$ cat src/rtl/layer_mac_sequencer_if.sv
// Handshake and datapath-control bundle between the layer sequencer and its
// environment (network controller, MAC, weight ROM, activation, next layer).
interface layer_mac_sequencer_if #(
  parameter int N_IN  = 3,
  parameter int N_OUT = 4
);
  localparam int IDX_W   = (N_IN > 1) ? $clog2(N_IN) : 1;
  localparam int OUT_W   = (N_OUT > 1) ? $clog2(N_OUT) : 1;
  localparam int WADDR_W = (N_IN * N_OUT > 1) ? $clog2(N_IN * N_OUT) : 1;

  logic               start;
  logic               busy;
  logic               done;
  logic               mac_clr;
  logic               mac_en;
  logic [IDX_W-1:0]   in_idx;
  logic [WADDR_W-1:0] w_addr;
  logic               mac_ack;
  logic               act_en;
  logic               out_valid;
  logic [OUT_W-1:0]   out_idx;
  logic               out_ready;

  modport master (
    input  start, mac_ack, out_ready,
    output busy, done, mac_clr, mac_en, in_idx, w_addr, act_en, out_valid, out_idx
  );

  modport slave (
    output start, mac_ack, out_ready,
    input  busy, done, mac_clr, mac_en, in_idx, w_addr, act_en, out_valid, out_idx
  );
endinterface

$ cat src/rtl/layer_mac_sequencer.sv
// Sequencer for one fully-connected layer sharing a single MAC: per neuron it
// clears, runs N_IN acked MAC steps, fires activation, then hands the index on.
module layer_mac_sequencer #(
  parameter int N_IN  = 3,
  parameter int N_OUT = 4
) (
  input  logic                   clk,
  input  logic                   rst,
  layer_mac_sequencer_if.master  bus
);
  localparam int IDX_W   = (N_IN > 1) ? $clog2(N_IN) : 1;
  localparam int OUT_W   = (N_OUT > 1) ? $clog2(N_OUT) : 1;
  localparam int WADDR_W = (N_IN * N_OUT > 1) ? $clog2(N_IN * N_OUT) : 1;

  typedef enum logic [2:0] {
    S_IDLE,
    S_CLR,
    S_ISSUE,
    S_WAIT_ACK,
    S_ACT,
    S_EMIT,
    S_DONE
  } state_e;

  state_e           state, state_nxt;
  logic [IDX_W-1:0] k, k_nxt;
  logic [OUT_W-1:0] n, n_nxt;
  logic             k_last, n_last;

  assign k_last = (k == IDX_W'(N_IN - 1));
  assign n_last = (n == OUT_W'(N_OUT - 1));

  // Inputs are only looked at in the state that owns them, so stray acks,
  // readies and starts fall through to the hold defaults.
  always_comb begin
    // NOTE: every output of this block gets a default first, otherwise paths
    // that leave it unassigned would infer latches.
    state_nxt = state;
    k_nxt     = k;
    n_nxt     = n;
    case (state)
      S_IDLE: begin
        if (bus.start) begin
          n_nxt     = '0;
          state_nxt = S_CLR;
        end
      end
      S_CLR: begin
        k_nxt     = '0;
        state_nxt = S_ISSUE;
      end
      S_ISSUE: state_nxt = S_WAIT_ACK;
      S_WAIT_ACK: begin
        if (bus.mac_ack) begin
          if (k_last) begin
            state_nxt = S_ACT;
          end else begin
            k_nxt     = k + 1'b1;
            state_nxt = S_ISSUE;
          end
        end
      end
      S_ACT: state_nxt = S_EMIT;
      S_EMIT: begin
        if (bus.out_ready) begin
          if (n_last) begin
            state_nxt = S_DONE;
          end else begin
            n_nxt     = n + 1'b1;
            state_nxt = S_CLR;
          end
        end
      end
      S_DONE:  state_nxt = S_IDLE;
      default: state_nxt = S_IDLE;
    endcase
  end

  // Outputs are registered from the next state/counters, so they line up with
  // the state they describe and never see an input combinationally.
  always_ff @(posedge clk) begin
    // NOTE: non-blocking assignments for all state so every flop samples the
    // pre-edge values regardless of statement order.
    if (rst) begin
      state         <= S_IDLE;
      k             <= '0;
      n             <= '0;
      bus.busy      <= 1'b0;
      bus.done      <= 1'b0;
      bus.mac_clr   <= 1'b0;
      bus.mac_en    <= 1'b0;
      bus.act_en    <= 1'b0;
      bus.out_valid <= 1'b0;
      bus.in_idx    <= '0;
      bus.w_addr    <= '0;
      bus.out_idx   <= '0;
    end else begin
      state         <= state_nxt;
      k             <= k_nxt;
      n             <= n_nxt;
      bus.busy      <= (state_nxt != S_IDLE);
      bus.done      <= (state_nxt == S_DONE);
      bus.mac_clr   <= (state_nxt == S_CLR);
      bus.mac_en    <= (state_nxt == S_ISSUE);
      bus.act_en    <= (state_nxt == S_ACT);
      bus.out_valid <= (state_nxt == S_EMIT);
      bus.in_idx    <= k_nxt;
      bus.w_addr    <= WADDR_W'(n_nxt) * WADDR_W'(N_IN) + WADDR_W'(k_nxt);
      bus.out_idx   <= n_nxt;
    end
  end
endmodule

$ cat src/flat_wrapper.sv
// flat-port wrapper written by rule: the top's interface ports become plain ports
module layer_mac_sequencer_flat 
#(
  parameter int N_IN  = 3,
  parameter int N_OUT = 4
)
  (clk, rst, bus_start, bus_mac_ack, bus_out_ready, bus_busy, bus_done, bus_mac_clr, bus_mac_en, bus_in_idx, bus_w_addr, bus_act_en, bus_out_valid, bus_out_idx);
  layer_mac_sequencer_if #(.N_IN(N_IN), .N_OUT(N_OUT)) bus_i ();
  input  logic clk;
  input  logic rst;
  input wire logic [$bits(bus_i.start)-1:0] bus_start;
  input wire logic [$bits(bus_i.mac_ack)-1:0] bus_mac_ack;
  input wire logic [$bits(bus_i.out_ready)-1:0] bus_out_ready;
  output wire logic [$bits(bus_i.busy)-1:0] bus_busy;
  output wire logic [$bits(bus_i.done)-1:0] bus_done;
  output wire logic [$bits(bus_i.mac_clr)-1:0] bus_mac_clr;
  output wire logic [$bits(bus_i.mac_en)-1:0] bus_mac_en;
  output wire logic [$bits(bus_i.in_idx)-1:0] bus_in_idx;
  output wire logic [$bits(bus_i.w_addr)-1:0] bus_w_addr;
  output wire logic [$bits(bus_i.act_en)-1:0] bus_act_en;
  output wire logic [$bits(bus_i.out_valid)-1:0] bus_out_valid;
  output wire logic [$bits(bus_i.out_idx)-1:0] bus_out_idx;
  assign bus_i.start = bus_start;
  assign bus_i.mac_ack = bus_mac_ack;
  assign bus_i.out_ready = bus_out_ready;
  assign bus_busy = bus_i.busy;
  assign bus_done = bus_i.done;
  assign bus_mac_clr = bus_i.mac_clr;
  assign bus_mac_en = bus_i.mac_en;
  assign bus_in_idx = bus_i.in_idx;
  assign bus_w_addr = bus_i.w_addr;
  assign bus_act_en = bus_i.act_en;
  assign bus_out_valid = bus_i.out_valid;
  assign bus_out_idx = bus_i.out_idx;
  layer_mac_sequencer #(.N_IN(N_IN), .N_OUT(N_OUT)) u_core (.clk(clk), .rst(rst), .bus(bus_i));
endmodule
$ cat config.mk
export PLATFORM = ihp-sg13g2
export DESIGN_NAME = layer_mac_sequencer_flat
export DESIGN_NICKNAME = d
export VERILOG_FILES = /design/src/rtl/layer_mac_sequencer_if.sv /design/src/rtl/layer_mac_sequencer.sv /design/src/flat_wrapper.sv
export SDC_FILE = /design/constraint.sdc
export NUM_CORES = 1
export LEC_CHECK = 0
export ABC_CLOCK_PERIOD_IN_PS = 1300
export BUFFER_PORTS_ARGS = -buffer_cell sg13g2_buf_2
export CAP_MARGIN = 20
export CORE_MARGIN = 24
export CORE_UTILIZATION = 43
export CTS_BUF_LIST = sg13g2_buf_4
export CTS_CLUSTER_SIZE = 8
export DETAILED_ROUTE_END_ITERATION = 8
export GPL_ROUTABILITY_DRIVEN = 0
export PLACE_DENSITY = 0.73
export SYNTH_ARGS = -nofsm -noshare
export SYNTH_HDL_FRONTEND = slang
export SYNTH_SLANG_ARGS = --single-unit
$ cat constraint.sdc
create_clock -name clk -period 1.3 [get_ports clk]
set_input_delay 0.065 -clock clk [delete_from_list [all_inputs] [get_ports clk]]
set_output_delay 0.065 -clock clk [all_outputs]
set_load 0.02 [all_outputs]
==> results.txt, run 1 <==
max_cap viols - 0
skew final - 0.006366 ns
Leak - 116.4 nW
layout cell share with drive strength beyond 1 - 16.45%
layout filler cell count - 227
Synth cell types - 28
syn avg cell area - 15.91 um2
vias in the first global route - 821
HP Start - rst
maximum fanout along the worst path - 7
clk root buf - buf_4
Synth Cell Area - 1735 um2
vias - 889
setup repair bufs after CTS - 0
hold endpoint - u_core.bus.out_idx[0]$_SDFF_PP0_
main flop type after synthesis - dfrbpq_1
max-fanout violation count - 0
HPWL Detailed - 2471 um
peak supply drop - 3.234 mV
period utilization - 93.23%
Final Hold Viols - 0
Crit Path Class - flop to flop
Residual DRC - 0
routed length per instance - 20.37 um
Hold-fix buffers, CTS - 0
PostCTS Resize Cnt - 0
Register-to-Register Setup Slack - 0.09 ns
Worst EP required - 1.37 ns
Setup crit end kind - flop
die width - 111.5 um
H-tree Lvls - 2
largest net degree at the start of global routing - 9
RSZ-0062 raised after global routing - false
# IOs - 19
DR iter-0 viols - 78
Reg clk slew, reported paths - 0.04 ns
WL final - 3096 um
row cnt - 16
YS warnings - 1
register area share after synthesis - 48.02%
Overflow after GRT - 0
worst min path class - primary input to flop
tapcell count - 0
Vias per Instance - 5.849
layout overhead on the synthesized area - 19.46%
initial antenna violation count - 0
post-synthesis register bit count - 17
CTS Buffer Depth - 2
WP data arrival - 1.28 ns
GRT Total Usage - 3.682%
r2r startpoint - u_core.state[2]$_SDFF_PP0_
area of the multi-input gates - 778.4 um2
clock latency on the worst-skew pair - 0.19 ns
Synth top area share - 48.02%
Pre-antenna DRT Iters - 4
core area - 3832 um2
top cells by area, synth - dfrbpq_1, nor2_1, nand2_1, a22oi_1, a21oi_1
area leader, netlist - dfrbpq_1
CTS Sinks - 17
R2R cell count - 5
crit start category - flop
# setup viols final - 0
diodes inserted - 0
Die Area - 12,430 um2
reg2reg end - u_core.bus.w_addr[1]$_SDFF_PP0_
Initial Utilization - 45.27%
Hold Path Cell Cnt - 2
Seq. cell area - 832.8 um2
final core occ - 54.07%
port buffer count - 18
worst slew pin tran - 0.2642 ns
Slew Limit Fails - 0
first-pass GRT wire length - 4910 um
TritonCTS clock tree - built
fin nets - 156
setup tns final - 0 ns
Final min period - 1.212 ns
Power Dens Cells - 522.0 nW/um2
CTS buffer count - 5
status - finished, final reports clean
Routed Antenna Nets - 0
slew margin rel. - 89.46%
synthesized instance count - 109
fmax - 0.8251 GHz
DIE HEIGHT - 111.5 um
## metal layers
metal   track usage [%]  vias to the layer above  wire length [um]
Metal1                -                      465                 -
Metal2            10.13                      381              1639
Metal3            5.211                       43              1272
Metal4                0                        0               184
Metal5                0                        -                 0
## worst max-delay path: stages, from the launching register on
cell,delay (ns)
dfrbpq_1,0.22
nand2b_1,0.19
or4_1,0.27
and2_1,0.15
or4_1,0.22
nand4_1,0.05
## state kept, by name, indices dropped and copies added (netlist names)
register and count:
u_core.bus.in_idx 2, u_core.bus.out_valid 1, u_core.bus.busy 1, u_core.bus.done 1, u_core.bus.w_addr 4, u_core.state 3
u_core.bus.out_idx 2, u_core.bus.mac_clr 1, u_core.bus.mac_en 1, u_core.bus.act_en 1
## cell usage in the layout (no fill, tap or decap), types with 3 or more instances in the layout
| cell | instances |
|---|---|
| a21oi_1 | 7 |
| a221oi_1 | 3 |
| a22oi_1 | 6 |
| and2_1 | 3 |
| buf_1 | 8 |
| buf_2 | 18 |
| buf_4 | 5 |
| dfrbpq_1 | 17 |
| inv_1 | 8 |
| nand2_1 | 9 |
| nand2b_1 | 3 |
| nand4_1 | 5 |
| nor2_1 | 10 |
| nor2b_1 | 5 |
| o21ai_1 | 6 |
| or2_1 | 4 |
| tiehi | 17 |
## through the flow
stage / total power, mW / hold slack (ns) / area (um2) / worst slack (ns) / std cells
after CTS: 1.091 / 0.05183 / 2072 / 0.09461 / 152
after floorplan: 0.8045 / 0.2103 / 1851 / 0.1658 / 125
after global routing: 1.125 / 0.06485 / 2072 / 0.01198 / 152
after global placement: 0.8167 / 0.2445 / 1983 / 0.1407 / 144
final: 1.082 / 0.05817 / 2072 / 0.08804 / 152
after detailed placement: 0.8182 / 0.2465 / 1983 / 0.1129 / 144
## final cells by class
type                       count  share of cell area [%]
multi-input combinational     79                   37.57
clock inverter                 3                  0.7881
clock buffer                   5                   3.503
sequential                    17                   40.19
timing repair buffer          26                   10.68
tie                           17                   5.954
inverter                       5                   1.313
## power by group
part / internal (mW) / switching, mW
Clock: 0.148 / 0.122
Combinational: 0.0298 / 0.0499
Sequential: 0.725 / 0.00738
## cell usage after synthesis (2+ instances only)
cell      number
a21oi_1        7
buf_1          6
or4_1          2
nor2b_1        5
nand4_1        5
or3_1          2
nand2_1        9
nor2_1        10
and2_1         3
a221oi_1       3
a22oi_1        6
or2_1          4
inv_1          5
o21ai_1        6
nor3_1         2
and4_1         2
nor4_1         2
nand2b_1       3
nand3_1        2
dfrbpq_1      17
## logic make-up after synthesis
family / Yosys count / share of synthesized area, %
DFF: 17 / 48.02
other: 1 / 0.4185
muxes: 1 / 1.046
buffers and inverters: 12 / 6.695
xor gates and xnor gates: 1 / 0.8369
and+or+nand+nor: 54 / 29.19
AOI/OAI and AO/OA: 23 / 13.80
## how the worst max path moves through the flow
stage	start	endpoint	slack (ns)	cells after the start
floorplan	u_core.state[1]$_SDFF_PP0_	u_core.bus.w_addr[1]$_SDFF_PP0_	0.17	6
global placement	u_core.state[1]$_SDFF_PP0_	u_core.bus.w_addr[1]$_SDFF_PP0_	0.14	6
detailed placement	u_core.state[1]$_SDFF_PP0_	u_core.bus.w_addr[1]$_SDFF_PP0_	0.11	6
CTS	u_core.state[2]$_SDFF_PP0_	u_core.bus.w_addr[1]$_SDFF_PP0_	0.09	5
global route	u_core.state[2]$_SDFF_PP0_	u_core.bus.w_addr[1]$_SDFF_PP0_	0.01	5
finish	u_core.state[2]$_SDFF_PP0_	u_core.bus.w_addr[1]$_SDFF_PP0_	0.09	5
Note: power is estimated with default switching activity, not from simulation.
==> run 2: changes to the inputs <==
- BUFFER_PORTS_ARGS: -buffer_cell sg13g2_buf_2 -> unset
- DONT_BUFFER_PORTS: unset -> 1
- PLACE_DENSITY: 0.73 -> 0.67
==> run 2 against run 1 <==
Compared with the run above: combinational power is 21% lower; global-route usage is 0.058 points lower; critical endpoint unchanged; power is 0.54% lower; critical path depth stayed put; clock power is 1% higher; clock-buffer cell count stayed put; register-to-register slack hardly changed; largest cell class unchanged; clock skew is 0.0035 ns lower.
==> results.txt, run 2 (same netlist as run 1, synthesis figures left out) <==
status - finished, final reports clean
Final min period - 1.201 ns (-0.01076 ns)
setup tns final - 0 ns (unchanged)
initial antenna violation count - 0 (unchanged)
internal power - 897.0 uW (-0.60%)
Hold-fix buffers, CTS - 1 (+1)
layout cell share with drive strength beyond 1 - 5.072% (-11 points)
first-pass GRT wire length - 4845 um (-1.3%)
skew final - 0.002901 ns (-0.003465 ns)
fmax - 0.8325 GHz (+0.90%)
HPWL Detailed - 2324 um (-5.9%)
Register-to-Register Setup Slack - 0.1 ns (about the same)
Net Sw Frac - 16.59% (+0.048 points)
crit start category - flop
dpl cells - 127 (-12%)
Overflow after GRT - 0 (unchanged)
max reg flops - 4 (unchanged)
DIE HEIGHT - 111.5 um (unchanged)
Initial Utilization - 45.27% (unchanged)
GRT Total Usage - 3.624% (-0.058 points)
H-tree Lvls - 2 (unchanged)
TritonCTS clock tree - built
Leak - 121.9 nW (+4.7%)
slew margin rel. - 89.62% (+0.15 points)
clock latency on the worst-skew pair - 0.19 ns (about the same)
placed inst area - 1827 um2 (-7.9%)
tapcell count - 0 (unchanged)
CTS buffer count - 5 (unchanged)
Worst EP required - 1.37 ns (about the same)
# IOs - 19 (unchanged)
peak supply drop - 2.144 mV (-34%)
worst min path class - primary input to flop
die width - 111.5 um (unchanged)
largest net degree at the start of global routing - 13 (+4)
CTS Sinks - 17 (unchanged)
top flop regs - u_core.bus.w_addr (4), u_core.state (3)
PostCTS Resize Cnt - 0 (unchanged)
final core occ - 50.80% (-3.3 points)
RSZ-0062 raised after global routing - false
worst slew pin tran - 0.2604 ns (-0.003844 ns)
clk root buf - buf_4
Top reg by flops - u_core.bus.w_addr
row cnt - 16 (unchanged)
Final Instance Area - 1947 um2 (-6.0%)
Setup crit end kind - flop
maximum fanout along the worst path - 8 (+1)
WL final - 3143 um (+1.5%)
Flop pwr share - 68.7% (+1.0 points)
max-fanout violation count - 0 (unchanged)
worst hold slack - 0.01095 ns (-0.04722 ns)
Residual DRC - 0 (unchanged)
max_cap viols - 0 (unchanged)
vias in the first global route - 803 (-2.2%)
Final Hold Viols - 0 (unchanged)
Reg clk slew, reported paths - 0.04 ns (about the same)
# setup viols final - 0 (unchanged)
Vias per Instance - 6.022 (+3.0%)
Final Worst Setup Slack - 0.09881 ns (+0.01076 ns)
Die Area - 12,430 um2 (unchanged)
Logic pwr share - 5.8% (-1.6 points)
core area - 3832 um2 (unchanged)
fin nets - 142 (-9.0%)
WP data arrival - 1.27 ns (about the same)
Power Dens Cells - 552.5 nW/um2 (+5.9%)
Slew Limit Fails - 0 (unchanged)
DR iter-0 viols - 95 (+22%)
period utilization - 92.40% (-0.83 points)
Post-Layout Cell Count - 138 (-9.2%)
Sw Pwr - 178.5 uW (-0.25%)
Pre-antenna DRT Iters - 4 (unchanged)
Routed Antenna Nets - 0 (unchanged)
diodes inserted - 0 (unchanged)
Crit Path Class - flop to flop
setup repair bufs after CTS - 0 (unchanged)
layout overhead on the synthesized area - 12.24%
total power draw - 1.076 mW (-0.54%)
layout filler cell count - 237 (+4.4%)
Clk network pwr share - 25.5% (+0.6 points)
port buffer count - 0 (-18)
most frequent cells in the layout - dfrbpq_1, tiehi, buf_1, nor2_1, nand2_1
CTS Buffer Depth - 2 (unchanged)
routed length per instance - 22.78 um (+12%)
pre-CTS setup slack - 0.1264 ns (+0.01348 ns)
vias - 831 (-6.5%)
run 2: changes by cell type in the layout (fill, tap and decap cells not counted):
cell	change
buf_2	-18
buf_1	+3
dlygate4sd3_1	+1
run 2: final cells by class:
cell class | instances | area (um2) | share of cell area, %
clock buffers | 5 | 72.58 | 3.728
clock inverters | 3 | 16.33 | 0.8388
inverters | 5 | 27.22 | 1.398
multi-input cells | 79 | 778.4 | 39.98
flip-flops and latches | 17 | 832.8 | 42.78
tie cells | 17 | 123.4 | 6.337
repair buffers | 12 | 96.16 | 4.939
run 2: final timing paths:
kind | from | end | cells after the start
worst max-delay path | u_core.state[2]$_SDFF_PP0_ | u_core.bus.w_addr[1]$_SDFF_PP0_ | 5
worst min-delay path | rst | u_core.bus.out_idx[1]$_SDFF_PP0_ | 2
worst max register to register | u_core.state[2]$_SDFF_PP0_ | u_core.bus.w_addr[1]$_SDFF_PP0_ | 5
worst min register to register | u_core.state[2]$_SDFF_PP0_ | u_core.bus.act_en$_SDFF_PP0_ | 1
run 2: critical path: stages, from the launching register on:
cell	delay [ns]
dfrbpq_1	0.23
nand2b_1	0.18
or4_1	0.27
and2_1	0.15
or4_1	0.21
nand4_1	0.04
run 2: power by group through the flow:
| stage | combinational, mW | sequential (mW) | clock (mW) |
|---|---|---|---|
| 2_1_floorplan | 0.0614 | 0.743 | 0 |
| 3_3_place_gp | 0.0557 | 0.746 | 0 |
| 3_5_place_dp | 0.0544 | 0.747 | 0 |
| 4_1_cts | 0.0600 | 0.739 | 0.283 |
| 5_1_grt | 0.0698 | 0.739 | 0.308 |
| 6_report | 0.0627 | 0.739 | 0.274 |
run 2: per-layer routing:
layer   up-vias  global-route usage [%]  wire length [um]
Metal3       27                   5.590              1418
Metal5        -                       0                 0
Metal1      440                       -                 -
Metal4        0                       0               102
Metal2      364                   9.359              1623
